===== src/rtl/coherence_pkg.sv =====
// Shared encodings for the MSI coherence controller (line states, bus ops, snoop FSM).
package coherence_pkg;

  localparam logic [1:0] INVALID  = 2'b00;
  localparam logic [1:0] SHARED   = 2'b01;
  localparam logic [1:0] MODIFIED = 2'b10;

  localparam logic [1:0] OP_NONE    = 2'b00;
  localparam logic [1:0] OP_RD_MISS = 2'b01;
  localparam logic [1:0] OP_WR_MISS = 2'b10;
  localparam logic [1:0] OP_INV     = 2'b11;

  typedef enum logic [1:0] {
    StIdle   = 2'b00,
    StLookup = 2'b01,
    StWb     = 2'b10,
    StDone   = 2'b11
  } snoop_st_e;

endpackage


===== src/rtl/snoop_line_array.sv =====
// Per-line tag/state storage: combinational read, CPU-side and snoop-side write ports.
module snoop_line_array
  import coherence_pkg::*;
#(
  parameter int unsigned IndexW = 2,
  parameter int unsigned TagW   = 4
) (
  input  logic              clk_i,
  input  logic              rst_i,
  input  logic [IndexW-1:0] rd_index_i,
  output logic [TagW-1:0]   rd_tag_o,
  output logic [1:0]        rd_state_o,
  input  logic              cpu_we_i,
  input  logic [IndexW-1:0] cpu_index_i,
  input  logic [TagW-1:0]   cpu_tag_i,
  input  logic [1:0]        cpu_state_i,
  input  logic              snp_we_i,
  input  logic [IndexW-1:0] snp_index_i,
  input  logic [1:0]        snp_state_i
);

  localparam int unsigned Lines = 2 ** IndexW;

  logic [TagW-1:0] tag_q   [Lines];
  logic [1:0]      state_q [Lines];

  // Snoop port only rewrites state; the tag already matches on any snoop update.
  always_ff @(posedge clk_i) begin
    if (rst_i) begin
      for (int i = 0; i < Lines; i++) begin
        tag_q[i]   <= '0;
        state_q[i] <= INVALID;
      end
    end else begin
      if (cpu_we_i) begin
        tag_q[cpu_index_i]   <= cpu_tag_i;
        state_q[cpu_index_i] <= cpu_state_i;
      end
      if (snp_we_i) begin
        state_q[snp_index_i] <= snp_state_i;
      end
    end
  end

  assign rd_tag_o   = tag_q[rd_index_i];
  assign rd_state_o = state_q[rd_index_i];

endmodule


===== src/rtl/sm_bus.sv =====
// Snoop side of the MSI controller: answers bus messages against the local line array.
module sm_bus
  import coherence_pkg::*;
#(
  parameter int unsigned INDEX_W = 2,
  parameter int unsigned TAG_W   = 4
) (
  input  logic               clock,
  input  logic               reset,
  input  logic               snoop_valid,
  output logic               snoop_ready,
  input  logic [1:0]         snoop_op,
  input  logic [INDEX_W-1:0] snoop_index,
  input  logic [TAG_W-1:0]   snoop_tag,
  input  logic               cpu_wr_valid,
  input  logic [INDEX_W-1:0] cpu_wr_index,
  input  logic [TAG_W-1:0]   cpu_wr_tag,
  input  logic [1:0]         cpu_wr_state,
  output logic               cpu_wr_stall,
  output logic               writeBack,
  output logic [INDEX_W-1:0] wb_index,
  output logic [TAG_W-1:0]   wb_tag,
  input  logic               wb_ack,
  output logic               abortMemoryAccess,
  output logic               snoop_done,
  output logic               snoop_hit,
  output logic               protocol_error,
  output logic [1:0]         currentState
);

  snoop_st_e          state_q;
  logic [1:0]         op_q;
  logic [INDEX_W-1:0] idx_q;
  logic [TAG_W-1:0]   tag_q;
  logic [1:0]         cur_q;
  logic [1:0]         pend_q;
  logic               hit_q;
  logic               perr_q;

  logic [TAG_W-1:0] rd_tag;
  logic [1:0]       rd_state;
  logic             lk_hit, lk_upd, lk_wb, lk_perr;
  logic [1:0]       lk_new;
  logic             snp_we;
  logic [1:0]       snp_state;

  always_comb begin
    lk_hit  = (rd_state != INVALID) && (rd_tag == tag_q) && (op_q != OP_NONE);
    lk_upd  = 1'b0;
    lk_wb   = 1'b0;
    lk_perr = 1'b0;
    lk_new  = rd_state;
    if (lk_hit) begin
      case (op_q)
        OP_RD_MISS: begin
          if (rd_state == MODIFIED) begin
            lk_upd = 1'b1;
            lk_wb  = 1'b1;
            lk_new = SHARED;
          end
        end
        OP_WR_MISS: begin
          if (rd_state == SHARED || rd_state == MODIFIED) begin
            lk_upd = 1'b1;
            lk_wb  = (rd_state == MODIFIED);
            lk_new = INVALID;
          end
        end
        OP_INV: begin
          if (rd_state == SHARED || rd_state == MODIFIED) begin
            lk_upd  = 1'b1;
            lk_perr = (rd_state == MODIFIED);
            lk_new  = INVALID;
          end
        end
        default: ;
      endcase
    end
  end

  // Deferred update commits only on the WB->DONE edge, so a reset mid-WB leaves nothing behind.
  assign snp_we    = ((state_q == StLookup) && lk_upd && !lk_wb) ||
                     ((state_q == StWb) && wb_ack);
  assign snp_state = (state_q == StWb) ? pend_q : lk_new;

  always_ff @(posedge clock) begin
    if (reset) begin
      state_q <= StIdle;
      op_q    <= OP_NONE;
      idx_q   <= '0;
      tag_q   <= '0;
      cur_q   <= INVALID;
      pend_q  <= INVALID;
      hit_q   <= 1'b0;
      perr_q  <= 1'b0;
    end else begin
      case (state_q)
        StIdle: begin
          if (snoop_valid) begin
            op_q    <= snoop_op;
            idx_q   <= snoop_index;
            tag_q   <= snoop_tag;
            state_q <= StLookup;
          end
        end
        StLookup: begin
          cur_q   <= rd_state;
          hit_q   <= lk_hit;
          perr_q  <= lk_perr;
          pend_q  <= lk_new;
          state_q <= lk_wb ? StWb : StDone;
        end
        StWb: begin
          if (wb_ack) begin
            state_q <= StDone;
          end
        end
        StDone: state_q <= StIdle;
        default: state_q <= StIdle;
      endcase
    end
  end

  snoop_line_array #(
    .IndexW (INDEX_W),
    .TagW   (TAG_W)
  ) u_array (
    .clk_i       (clock),
    .rst_i       (reset),
    .rd_index_i  (idx_q),
    .rd_tag_o    (rd_tag),
    .rd_state_o  (rd_state),
    .cpu_we_i    (cpu_wr_valid && !cpu_wr_stall),
    .cpu_index_i (cpu_wr_index),
    .cpu_tag_i   (cpu_wr_tag),
    .cpu_state_i (cpu_wr_state),
    .snp_we_i    (snp_we),
    .snp_index_i (idx_q),
    .snp_state_i (snp_state)
  );

  assign snoop_ready       = (state_q == StIdle) && !reset;
  assign writeBack         = (state_q == StWb);
  assign abortMemoryAccess = (state_q == StWb);
  assign cpu_wr_stall      = ((state_q == StLookup) || (state_q == StWb)) &&
                             (cpu_wr_index == idx_q);
  assign snoop_done        = (state_q == StDone);
  assign snoop_hit         = snoop_done && hit_q;
  assign protocol_error    = snoop_done && perr_q;
  assign currentState      = snoop_done ? cur_q : INVALID;
  assign wb_index          = idx_q;
  assign wb_tag            = tag_q;

endmodule


===== config.mk =====
export PLATFORM = asap7
export DESIGN_NAME = sm_bus
export DESIGN_NICKNAME = d
export VERILOG_FILES = /design/src/rtl/coherence_pkg.sv /design/src/rtl/snoop_line_array.sv /design/src/rtl/sm_bus.sv
export SDC_FILE = /design/constraint.sdc
export NUM_CORES = 1
export LEC_CHECK = 0
export ABC_AREA = 1
export BUFFER_PORTS_ARGS = -buffer_cell BUFx2_ASAP7_75t_R
export CORE_AREA = 1 1 12.1 7.9
export CORNER = TC
export DETAILED_ROUTE_END_ITERATION = 10
export DIE_AREA = 0 0 13.1 8.9
export GPL_TIMING_DRIVEN = 0
export HOLD_SLACK_MARGIN = 8.0
export PLACE_DENSITY = 0.81
export SLEW_MARGIN = 20
export SYNTH_ARGS = -nofsm -noshare
export SYNTH_HDL_FRONTEND = slang
export SYNTH_HIERARCHICAL = 1
export SYNTH_MINIMUM_KEEP_SIZE = 0
export SYNTH_SLANG_ARGS = --single-unit

===== constraint.sdc =====
# times in ps, capacitances in fF
create_clock -name clock -period 420 [get_ports clock]
set_input_delay 84 -clock clock [delete_from_list [all_inputs] [get_ports clock]]
set_output_delay 84 -clock clock [all_outputs]
set_load 3 [all_outputs]

==> results of run 1 <==
## cell usage after synthesis
library cell	count
AND3x1	6
OR4x1	8
OA21x2	7
AND4x2	1
XOR2x2	2
AO31x2	2
BUFx12f	2
INVx1	44
AND2x2	7
OAI22x1	16
NAND2x2	7
AND4x1	2
XNOR2x2	1
INVx2	2
NAND2x1	33
OR3x1	3
AOI22x1	3
NOR2x2	9
BUFx6f	2
AO21x1	31
BUFx3	3
DFFHQNx1	40
INVx6	1
INVx5	2
INVx4	1
NAND3x1	5
OA211x2	9
BUFx2	6
INVx8	1
AOI21x1	17
NOR3x1	8
OAI21x1	3
NOR2x1	26
## registers in the layout, indices dropped and copies added (netlist names)
register,flops
u_array/tag_q,16
u_array/state_q,8
wb_tag,4
cur_q,2
op_q,2
pend_q,2
state_q,2
wb_index,2
hit_q,1
perr_q,1
## logic make-up (layout without fill, tap and decap cells)
| group | count (synthesis) | after routing | synth area share (%) |
|---|---|---|---|
| XOR/XNOR | 3 | 3 | 1.25 |
| flip-flops | 40 | 40 | 30.4 |
| AO/OA/AOI/OAI | 88 | 88 | 26.1 |
| buffers and inverters | 64 | 125 | 10.7 |
| AND/OR/NAND/NOR | 115 | 115 | 31.5 |
## worst paths after layout
check | endpoint | slack, ps | cells past startpoint
max reg2reg | u_array/state_q[1][0]$_DFFE_PP_ | -1 | 16
max | u_array/state_q[1][0]$_DFFE_PP_ | -1 | 16
min reg2reg | u_array/tag_q[2][3]$_SDFFCE_PN0P_ | 51 | 1
min | u_array/tag_q[0][3]$_SDFFCE_PN0P_ | 50 | 3
## area by class of cell
cell class	count	area (sq um)
multi-input combinational	206	22.9
tap	50	1.46
fill	396	29.2
buffer	13	1.63
timing repair buffer	53	4.29
inverter	51	2.77
clock buffer	6	0.627
sequential	40	11.7
clock inverter	2	0.175
## per-layer routing
metal  vias to the layer above  global-route usage (%)
M5                           0                    2.27
M3                         168                    14.7
M2                        1496                    21.7
M4                          35                    2.62
M6                           0                       0
M7                           -                       0
M1                        1147                       -
## what timing repair did
| action | CTS | global route |
|---|---|---|
| resized for setup | 5 | 7 |
| setup buffers | 11 | 6 |
| endpoints found under the hold margin | 0 | 0 |
| cloned | 0 | 1 |
| pin swaps | 5 | 9 |
| setup endpoints to repair | 8 | 8 |
| hold buffers | 0 | 0 |
## metrics by stage
step           hold WS, ps  std cells  power [mW]
5_1_grt               49.1        421       0.324
4_1_cts               49.7        414       0.310
2_1_floorplan         49.7        310       0.222
6_report              50.1        421       0.315
3_3_place_gp          50.8        395       0.237
3_5_place_dp          51.5        395       0.239
## critical path: cells and delay by family (launching register included)
family / cells / cell delay, ps
AOI/OAI and AO/OA: 4 / 83
DFF: 1 / 64
xor gates and xnor gates: 1 / 30
buffers and inverters: 3 / 52
and+or+nand+nor: 8 / 174
## report_power, final
group	switching [mW]	internal, mW
clock	0.0411	0.0285
combinational	0.0674	0.0486
sequential	0.00629	0.123
==> reports/results.tsv, run 1 <==
metric	value	unit
Clock Latency Late Sink	58	ps
drt first pass iters	3	
Core Util, Final	60.9	%
post-synthesis sequential area ratio	30.4	%
Vias/cell	6.76	
area delta synth->final	18.4	%
actual slew at the worst max-slew pin	88.3	ps
layout cell share with drive strength beyond 1	37.2	%
Worst Setup SP	wb_index[0]$_SDFFE_PP0P_	
minimum clock period	421	ps
synthesized area	38.4	sq um
gpl congestion	0.556	
Reg-to-Reg Start	wb_index[0]$_SDFFE_PP0P_	
maximum root-to-sink buffer count	2	
Synthesis Warnings	33	
gr ovfl total	0	
required time worst endpoint	464	ps
Total GRT Usage	8.47	%
RSZ-0062 raised after global routing	true	
syn_area_per_cell	0.124	sq um
Lkg Pwr	41.1	nW
cts bufs inserted	5	
H-tree depth	2	
M3 wire len	342	um
total number of clock tree sinks	40	
dpl hpwl	600	um
M2 wire length	339	um
Max Slew Vio Count	0	
Chip Height	8.90	um
# port buffers	35	
Distinct cells, synth	33	
M4 routed wirelength	73	um
flip-flop and latch count after synthesis	40	
Starting Density	51.4	%
slew margin rel.	72.4	%
drt wl/cell	1.85	um
commonest cells after routing, fill and taps aside	40 x BUFx2, 40 x DFFHQNx1, 36 x INVx1	
post-route setup TNS	-2.39	ps
pwr dens	6920	mW/mm^2
Slowest-stage cell, CP	DFFHQNx1	
synth top area cells	DFFHQNx1 30%, NAND2x1 7.5%, AO21x1 7.1%, OAI22x1 6.1%, NOR2x1 5.9%	
Critical Path Sink Type	register	
antenna viol nets, final	0	
width of the die	13.1	um
HP Start	cpu_wr_tag[3]	
DR DRC count	0	
Clock Tree Root	BUFx4	
initial DRC count	31	
IO Count	36	
crit-path max cell delay	64	ps
Final Hold Fails	0	
Worst Path Max Fanout	6	
placed standard-cell area	42.6	sq um
Hold WC Path Type	in -> reg	
outcome	finished, violations left	
area leader, netlist	DFFHQNx1	
first-pass GRT wire length	1230	um
Clock transition at path regs	26	ps
fin crit share	100	%
max_cap viols	0	
uppermost layer routed	M5	
vias in the first global route	2592	
nets@finish	391	
Worst VDD drop	3.88	mV
PnR worst setup slack	-1.14	ps
Post-Syn Nets	331	
crit path DAT	466	ps
ANT cells	0	
CTS tree	built	
via count	2846	
floorplan core area	74.7	sq um
die outline area	117	sq um
Setup Crit Path Kind	reg -> reg	
Final Skew	4.53	ps
failing checks	negative setup slack	
final setup fails	3	
row count	25	
Design Area, Final	45.5	sq um
share of the synthesized area in the top cell type	30.4	%
largest net degree at the start of global routing	14	
crit-path cells	INVx3 > INVx3 > BUFx6f > AO21x1 > AO21x1 > NAND2x1 > XOR2x2 > NAND3x1 > NOR2x1 > NAND2x1 > OAI22x1 > NAND2x2 > NOR2x2 > NOR2x1 > AOI21x1 > NAND2x2	
pre-CTS worst setup slack	-53.6	ps
Gate Count Post-Synth	310	
fmax	2370	MHz
final wirelength	780	um
startpoint types	register	
(Power assumes the default switching activity.)
==> run 2, diff against run 1 <==
--- a/config.mk
+++ b/config.mk
@@ -7,13 +7,13 @@
 export LEC_CHECK = 0
 export ABC_AREA = 1
 export BUFFER_PORTS_ARGS = -buffer_cell BUFx2_ASAP7_75t_R
-export CORE_AREA = 1 1 12.1 7.9
+export CORE_AREA = 1 1 15.8 10.1
 export CORNER = TC
 export DETAILED_ROUTE_END_ITERATION = 10
-export DIE_AREA = 0 0 13.1 8.9
-export GPL_TIMING_DRIVEN = 0
+export DIE_AREA = 0 0 16.8 11.1
+export GPL_TIMING_DRIVEN = 1
 export HOLD_SLACK_MARGIN = 8.0
-export PLACE_DENSITY = 0.81
+export PLACE_DENSITY = 0.54
 export SLEW_MARGIN = 20
 export SYNTH_ARGS = -nofsm -noshare
 export SYNTH_HDL_FRONTEND = slang
==> run 2 against run 1 <==
Compared with the run above:
- the run now ends clean
- sequential share of layout area is 0.53 points higher
- global-route usage is 2.7 points lower
- utilization is 27 points lower
- combinational power is 8% lower
- highest routed layer unchanged
- via count is 2.5% lower
- critical path depth is 1 lower
- clock power is 33% higher
==> reports/results.tsv, run 2 (synthesized netlist as in run 1, its figures left out) <==
metric	value	unit
outcome	finished clean	
antenna viol nets, final	0	
Hold-fix buffers, CTS	0	
Post-Layout Cell Count	424	
width of the die	16.8	um
gpl congestion	0.549	
Critical Path Sink Type	register	
initial DRC count	45	
# port buffers	35	
crit path DAT	448	ps
H-tree depth	2	
required time worst endpoint	467	ps
final wirelength	852	um
CTS tree	built	
Setup Crit Path Kind	reg -> reg	
Clock transition at path regs	27	ps
Starting Density	29.2	%
dpl hpwl	697	um
layout cell share with drive strength beyond 1	33.8	%
first-pass GRT wire length	1340	um
crit-path max cell delay	64	ps
Inst Count DP	412	
DR DRC count	0	
post-route setup TNS	0	ps
fmax	2490	MHz
Worst Path Max Fanout	12	
actual slew at the worst max-slew pin	88.2	ps
Total GRT Usage	5.74	%
max FFs per register	16	
Most flops, register	u_array/tag_q	
commonest cells after routing, fill and taps aside	40 x DFFHQNx1, 39 x INVx1, 35 x BUFx2	
Crit path max-delay family	simple AND/OR/NAND/NOR gates	
startpoint types	register	
max_cap viols	0	
minimum clock period	401	ps
slew margin rel.	72.4	%
die outline area	186	sq um
IO Count	36	
worst path bufs/invs	2	
via count	2774	
largest net degree at the start of global routing	15	
Max Slew Vio Count	0	
Worst VDD drop	2.09	mV
drt first pass iters	4	
floorplan core area	131	sq um
Final Hold Fails	0	
Hold WC Path Type	in -> reg	
Final Skew	3.74	ps
nets@finish	378	
vias in the first global route	2644	
cts bufs inserted	5	
Lkg Pwr	38.6	nW
drt wl/cell	2.01	um
Clock Latency Late Sink	58	ps
Overall Power	329	uW
ANT cells	0	
Vias/cell	6.54	
row count	33	
Clock Tree Root	BUFx4	
Chip Height	11.1	um
pwr dens	7380	mW/mm^2
maximum root-to-sink buffer count	2	
fin crit share	95.6	%
total number of clock tree sinks	40	
final setup fails	0	
crit-path cells	INVx3 > INVx3 > AO21x1 > AO21x1 > NAND2x1 > XOR2x2 > NAND3x1 > NOR2x1 > NAND2x1 > OAI22x1 > NAND2x2 > NOR2x2 > NOR2x1 > AOI21x1 > NAND2x2	
area delta synth->final	16.0	%
leading cell type in the layout, fill and taps excluded	DFFHQNx1	
gr ovfl total	0	
Slowest-stage cell, CP	DFFHQNx1	
==> run 2: cell count changes in the layout (fill, tap and decap cells not counted), moves of 2 or more <==
cell     change
BUFx12f      -2
BUFx3        -3
INVx1        +3
INVx3        -2
BUFx2        -5
BUFx6f       -3
==> run 2: stage by stage <==
stage | util [%] | instance area, sq um | hold slack (ps) | setup WS, ps
final | 33.9 | 44.6 | 48.0 | 18.5
after global routing | 33.9 | 44.6 | 47.1 | -0.876
after CTS | 33.5 | 44.0 | 47.5 | 4.51
after detailed placement | 32.6 | 42.9 | 51.8 | 4.83
after global placement | 32.6 | 42.9 | 53.3 | 9.62
after floorplan | - | 38.6 | 49.7 | -10.7
==> run 2: report_power, final <==
part / internal, mW / switching, mW / total [mW] / leakage, nW
Combinational: 0.0420 / 0.0645 / 0.107 / 28.2
Sequential: 0.123 / 0.00744 / 0.130 / 8.91
Clock: 0.0480 / 0.0444 / 0.0923 / 1.54
==> run 2: path summary, 6_finish.rpt <==
kind / start / end / slack (ps) / cells after the start
setup / recovery: wb_index[0]$_SDFFE_PP0P_ / u_array/state_q[0][0]$_DFFE_PP_ / 19 / 15
hold / removal: cpu_wr_tag[3] / u_array/tag_q[0][3]$_SDFFCE_PN0P_ / 48 / 3
setup reg to reg: wb_index[0]$_SDFFE_PP0P_ / u_array/state_q[0][0]$_DFFE_PP_ / 19 / 15
hold reg to reg: u_array/tag_q[2][3]$_SDFFCE_PN0P_ / u_array/tag_q[2][3]$_SDFFCE_PN0P_ / 53 / 1
==> run 2: area by class of cell <==
type | count | area [sq um]
Fill cell | 649 | 86.8
Multi-Input combinational cell | 206 | 22.8
Sequential cell | 40 | 11.7
Timing Repair Buffer | 53 | 4.33
Inverter | 51 | 2.70
Tap cell | 66 | 1.92
Clock buffer | 6 | 0.948
Clock inverter | 2 | 0.190
==> run 2: per-layer routing <==
layer  routed length, um  global-route usage, %  up-vias
M7                     0                      0        -
M6                     0                      0        0
M5                    19                   1.05        0
M4                    59                   1.90       22
M3                   329                   9.16      120
M2                   444                   16.0     1511
M1                     -                      -     1121
==> run 2: what timing repair did <==
| item | 4_1_cts | 5_1_grt |
|---|---|---|
| endpoints found under the setup margin | 0 | 8 |
| setup buffers | 0 | 4 |
| resized for setup | 0 | 4 |
==> run 2: worst min-delay path, delay by kind of cell <==
kind	cells	cell delay, ps
compound gates	1	9
buf+inv	2	28
==> run 3, diff against run 2 <==
--- a/config.mk
+++ b/config.mk
@@ -5,12 +5,12 @@
 export SDC_FILE = /design/constraint.sdc
 export NUM_CORES = 1
 export LEC_CHECK = 0
-export ABC_AREA = 1
+export ABC_AREA = 0
 export BUFFER_PORTS_ARGS = -buffer_cell BUFx2_ASAP7_75t_R
-export CORE_AREA = 1 1 15.8 10.1
+export CORE_AREA = 1 1 14.9 9.6
 export CORNER = TC
 export DETAILED_ROUTE_END_ITERATION = 10
-export DIE_AREA = 0 0 16.8 11.1
+export DIE_AREA = 0 0 15.9 10.6
 export GPL_TIMING_DRIVEN = 1
 export HOLD_SLACK_MARGIN = 8.0
 export PLACE_DENSITY = 0.54
==> run 3 against run 2 <==
Compared with the run above:
- final cell count down 11%
- first-iteration DRC count up 4.4%
- hold slack better by 5.1 ps
- utilization down 0.33 points
- flip-flop and latch count unchanged
- global-route usage up 0.059 points
- sequential share of layout area up 3.8 points
- largest power group unchanged
==> reports/results.tsv, run 3 <==
metric	value	unit
outcome	finished clean	
Chip Height	10.6	um
Int Power	200	uW
PnR worst setup slack	11.2	ps
adder-cell area share of the yosys netlist	0	%
drt first pass iters	2	
Flop pwr share	45.5	%
crit path DAT	465	ps
synthesized area	34.0	sq um
slew margin rel.	59.4	%
flip-flop and latch count after synthesis	40	
Synth top cells by count	40 x DFFHQNx1, 37 x INVx1, 24 x OA21x2	
Filler Cells Inserted	559	
nets@finish	338	
gpl congestion	0.588	
width of the die	15.9	um
share of the synthesized area in the top cell type	34.3	%
pre-CTS worst setup slack	9.54	ps
Clock transition at path regs	24	ps
commonest cells after routing, fill and taps aside	40 x DFFHQNx1, 36 x INVx1, 36 x BUFx2	
post-route setup TNS	0	ps
Starting Density	29.4	%
crit-path cells	INVx4 > NAND2x2 > OA211x2 > AO21x1 > AO22x1 > OR3x2 > OR4x1 > OAI22x1 > INVx1 > OR3x2 > OR3x1 > OA21x2	
Slowest-stage cell, CP	DFFHQNx1	
row count	31	
via count	2594	
antenna viol nets, final	0	
Critical Path Sink Type	register	
Post-synth ARST share	0	%
max FFs per register	16	
sw frac	31.7	%
Most flops, register	u_array/tag_q	
fin crit share	97.3	%
initial DRC count	47	
CTS tree	built	
# port buffers	35	
Total GRT Usage	5.80	%
xor/xnor share of the synthesized area	2.87	%
Max Slew Vio Count	0	
final wirelength	786	um
Setup Crit Path Kind	reg -> reg	
crit-path max cell delay	72	ps
Final Skew	3.66	ps
Compound-Gate Fraction of Synth Area	29.8	%
P_sw	92.7	uW
vias in the first global route	2378	
simple-gate share of the synthesized area	22.0	%
Worst VDD drop	1.52	mV
Comb power frac	29.8	%
max_cap viols	0	
Distinct cells, synth	32	
largest net degree at the start of global routing	18	
required time worst endpoint	477	ps
synth top area cells	DFFHQNx1 34%, OA211x2 7.6%, OA21x2 7.2%, AO21x1 5.7%, NOR2x1 5.7%	
Synthesis Warnings	33	
area delta synth->final	14.4	%
IO Count	36	
DR DRC count	0	
Core Util, Final	33.6	%
clock power share	24.7	%
dpl hpwl	599	um
ys flop type	DFFHQNx1	
first-pass GRT wire length	1210	um
critical path's most frequent cell	OR3x2	
total number of clock tree sinks	40	
Vias/cell	6.84	
layout cell share with drive strength beyond 1	38.2	%
startpoint types	register	
Final Hold Fails	0	
Clock Latency Late Sink	58	ps
main combinational cell family by area after synthesis	compound AO/OA/AOI/OAI gates	
area leader, netlist	DFFHQNx1	
cts bufs inserted	5	
floorplan core area	116	sq um
die outline area	169	sq um
Hold WC Path Type	in -> reg	
Clock Tree Root	BUFx4	
post-synthesis sequential area ratio	34.3	%
fmax	2450	MHz
maximum root-to-sink buffer count	2	
Worst Path Max Fanout	8	
minimum clock period	409	ps
pwr dens	7530	mW/mm^2
drt wl/cell	2.07	um
Gate Count Post-Synth	278	
final setup fails	0	
RSZ-0062 raised after global routing	false	
ANT cells	0	
leading cell type in the layout, fill and taps excluded	DFFHQNx1	
syn_area_per_cell	0.122	sq um
Post-Layout Cell Count	379	
Post-Syn Nets	299	
gr ovfl total	0	
actual slew at the worst max-slew pin	130	ps
Inst Count DP	368	
Overall Power	293	uW
Lkg Pwr	35.0	nW
most frequent cell after synthesis	DFFHQNx1	
H-tree depth	2	
-- run 3: changes by cell type after synthesis, sizes merged, moves of 8 or more --
cell,change
AO21,-9
AOI21,-16
INV,-11
NAND2,-19
NOR2,-13
OA21,+17
OA211,+13
OAI21,+10
OAI22,-14
OR3,+8
-- run 3: critical path, delay by kind of cell (launching register included) --
family	cells	cell delay, ps
AOI/OAI and AO/OA	5	130
buffers and inverters	2	38
DFF	1	72
and+or+nand+nor	5	166
-- run 3: logic make-up (layout without fill, tap and decap cells) --
family	count (synthesis)	after routing
AO/OA/AOI/OAI	93	93
XOR/XNOR	6	6
buffers and inverters	59	98
flip-flops	40	40
AND/OR/NAND/NOR	80	80
-- run 3: cell type report --
class	instances	area [sq um]	share of cell area, %
Tap cell	62	1.81	4.65
Clock buffer	7	0.787	2.02
Inverter	40	1.90	4.87
Timing Repair inverter	1	0.0583	0.150
Timing Repair Buffer	50	3.89	10.0
Multi-Input combinational cell	179	18.8	48.3
Sequential cell	40	11.7	30.0
-- run 3: path summary, 6_finish.rpt --
kind                                       from                           endpoint  slack (ps)  depth (start not counted)
setup / recovery       wb_index[1]$_SDFFE_PP0P_    u_array/state_q[3][1]$_DFFE_PP_          11                         12
hold / removal                    cpu_wr_tag[2]  u_array/tag_q[1][2]$_SDFFCE_PN0P_          53                          2
setup reg to reg       wb_index[1]$_SDFFE_PP0P_    u_array/state_q[3][1]$_DFFE_PP_          11                         12
hold reg to reg   u_array/tag_q[3][0]$_DFFE_PP_      u_array/tag_q[3][0]$_DFFE_PP_          66                          2
-- run 3: what timing repair did --
action	4_1_cts	5_1_grt
gates resized for setup	0	2
setup buffers	0	3
hold buffers	0	0
endpoints found under the setup margin	0	4
-- run 3: through the flow --
step	cell area, sq um	hold slack (ps)
2_1_floorplan	34.5	63.6
3_3_place_gp	37.7	65.6
3_5_place_dp	37.7	66.5
4_1_cts	38.5	51.8
5_1_grt	38.9	49.4
6_report	38.9	53.1
-- run 3: power by group through the flow --
stage / clock network [mW] / registers, mW / logic, mW
2_1_floorplan: 0 / 0.137 / 0.0710
6_report: 0.0723 / 0.133 / 0.0872
5_1_grt: 0.0762 / 0.134 / 0.0917
3_3_place_gp: 0 / 0.138 / 0.0856
4_1_cts: 0.0729 / 0.133 / 0.0861
3_5_place_dp: 0 / 0.138 / 0.0858
-- run 3: layer usage --
layer,vias up,wire (um),global-route usage (%)
M3,138,281,8.51
M1,1041,-,-
M4,20,76,2.37
M6,0,0,0
M5,0,19,1.33
M2,1395,409,16.4
M7,-,0,0
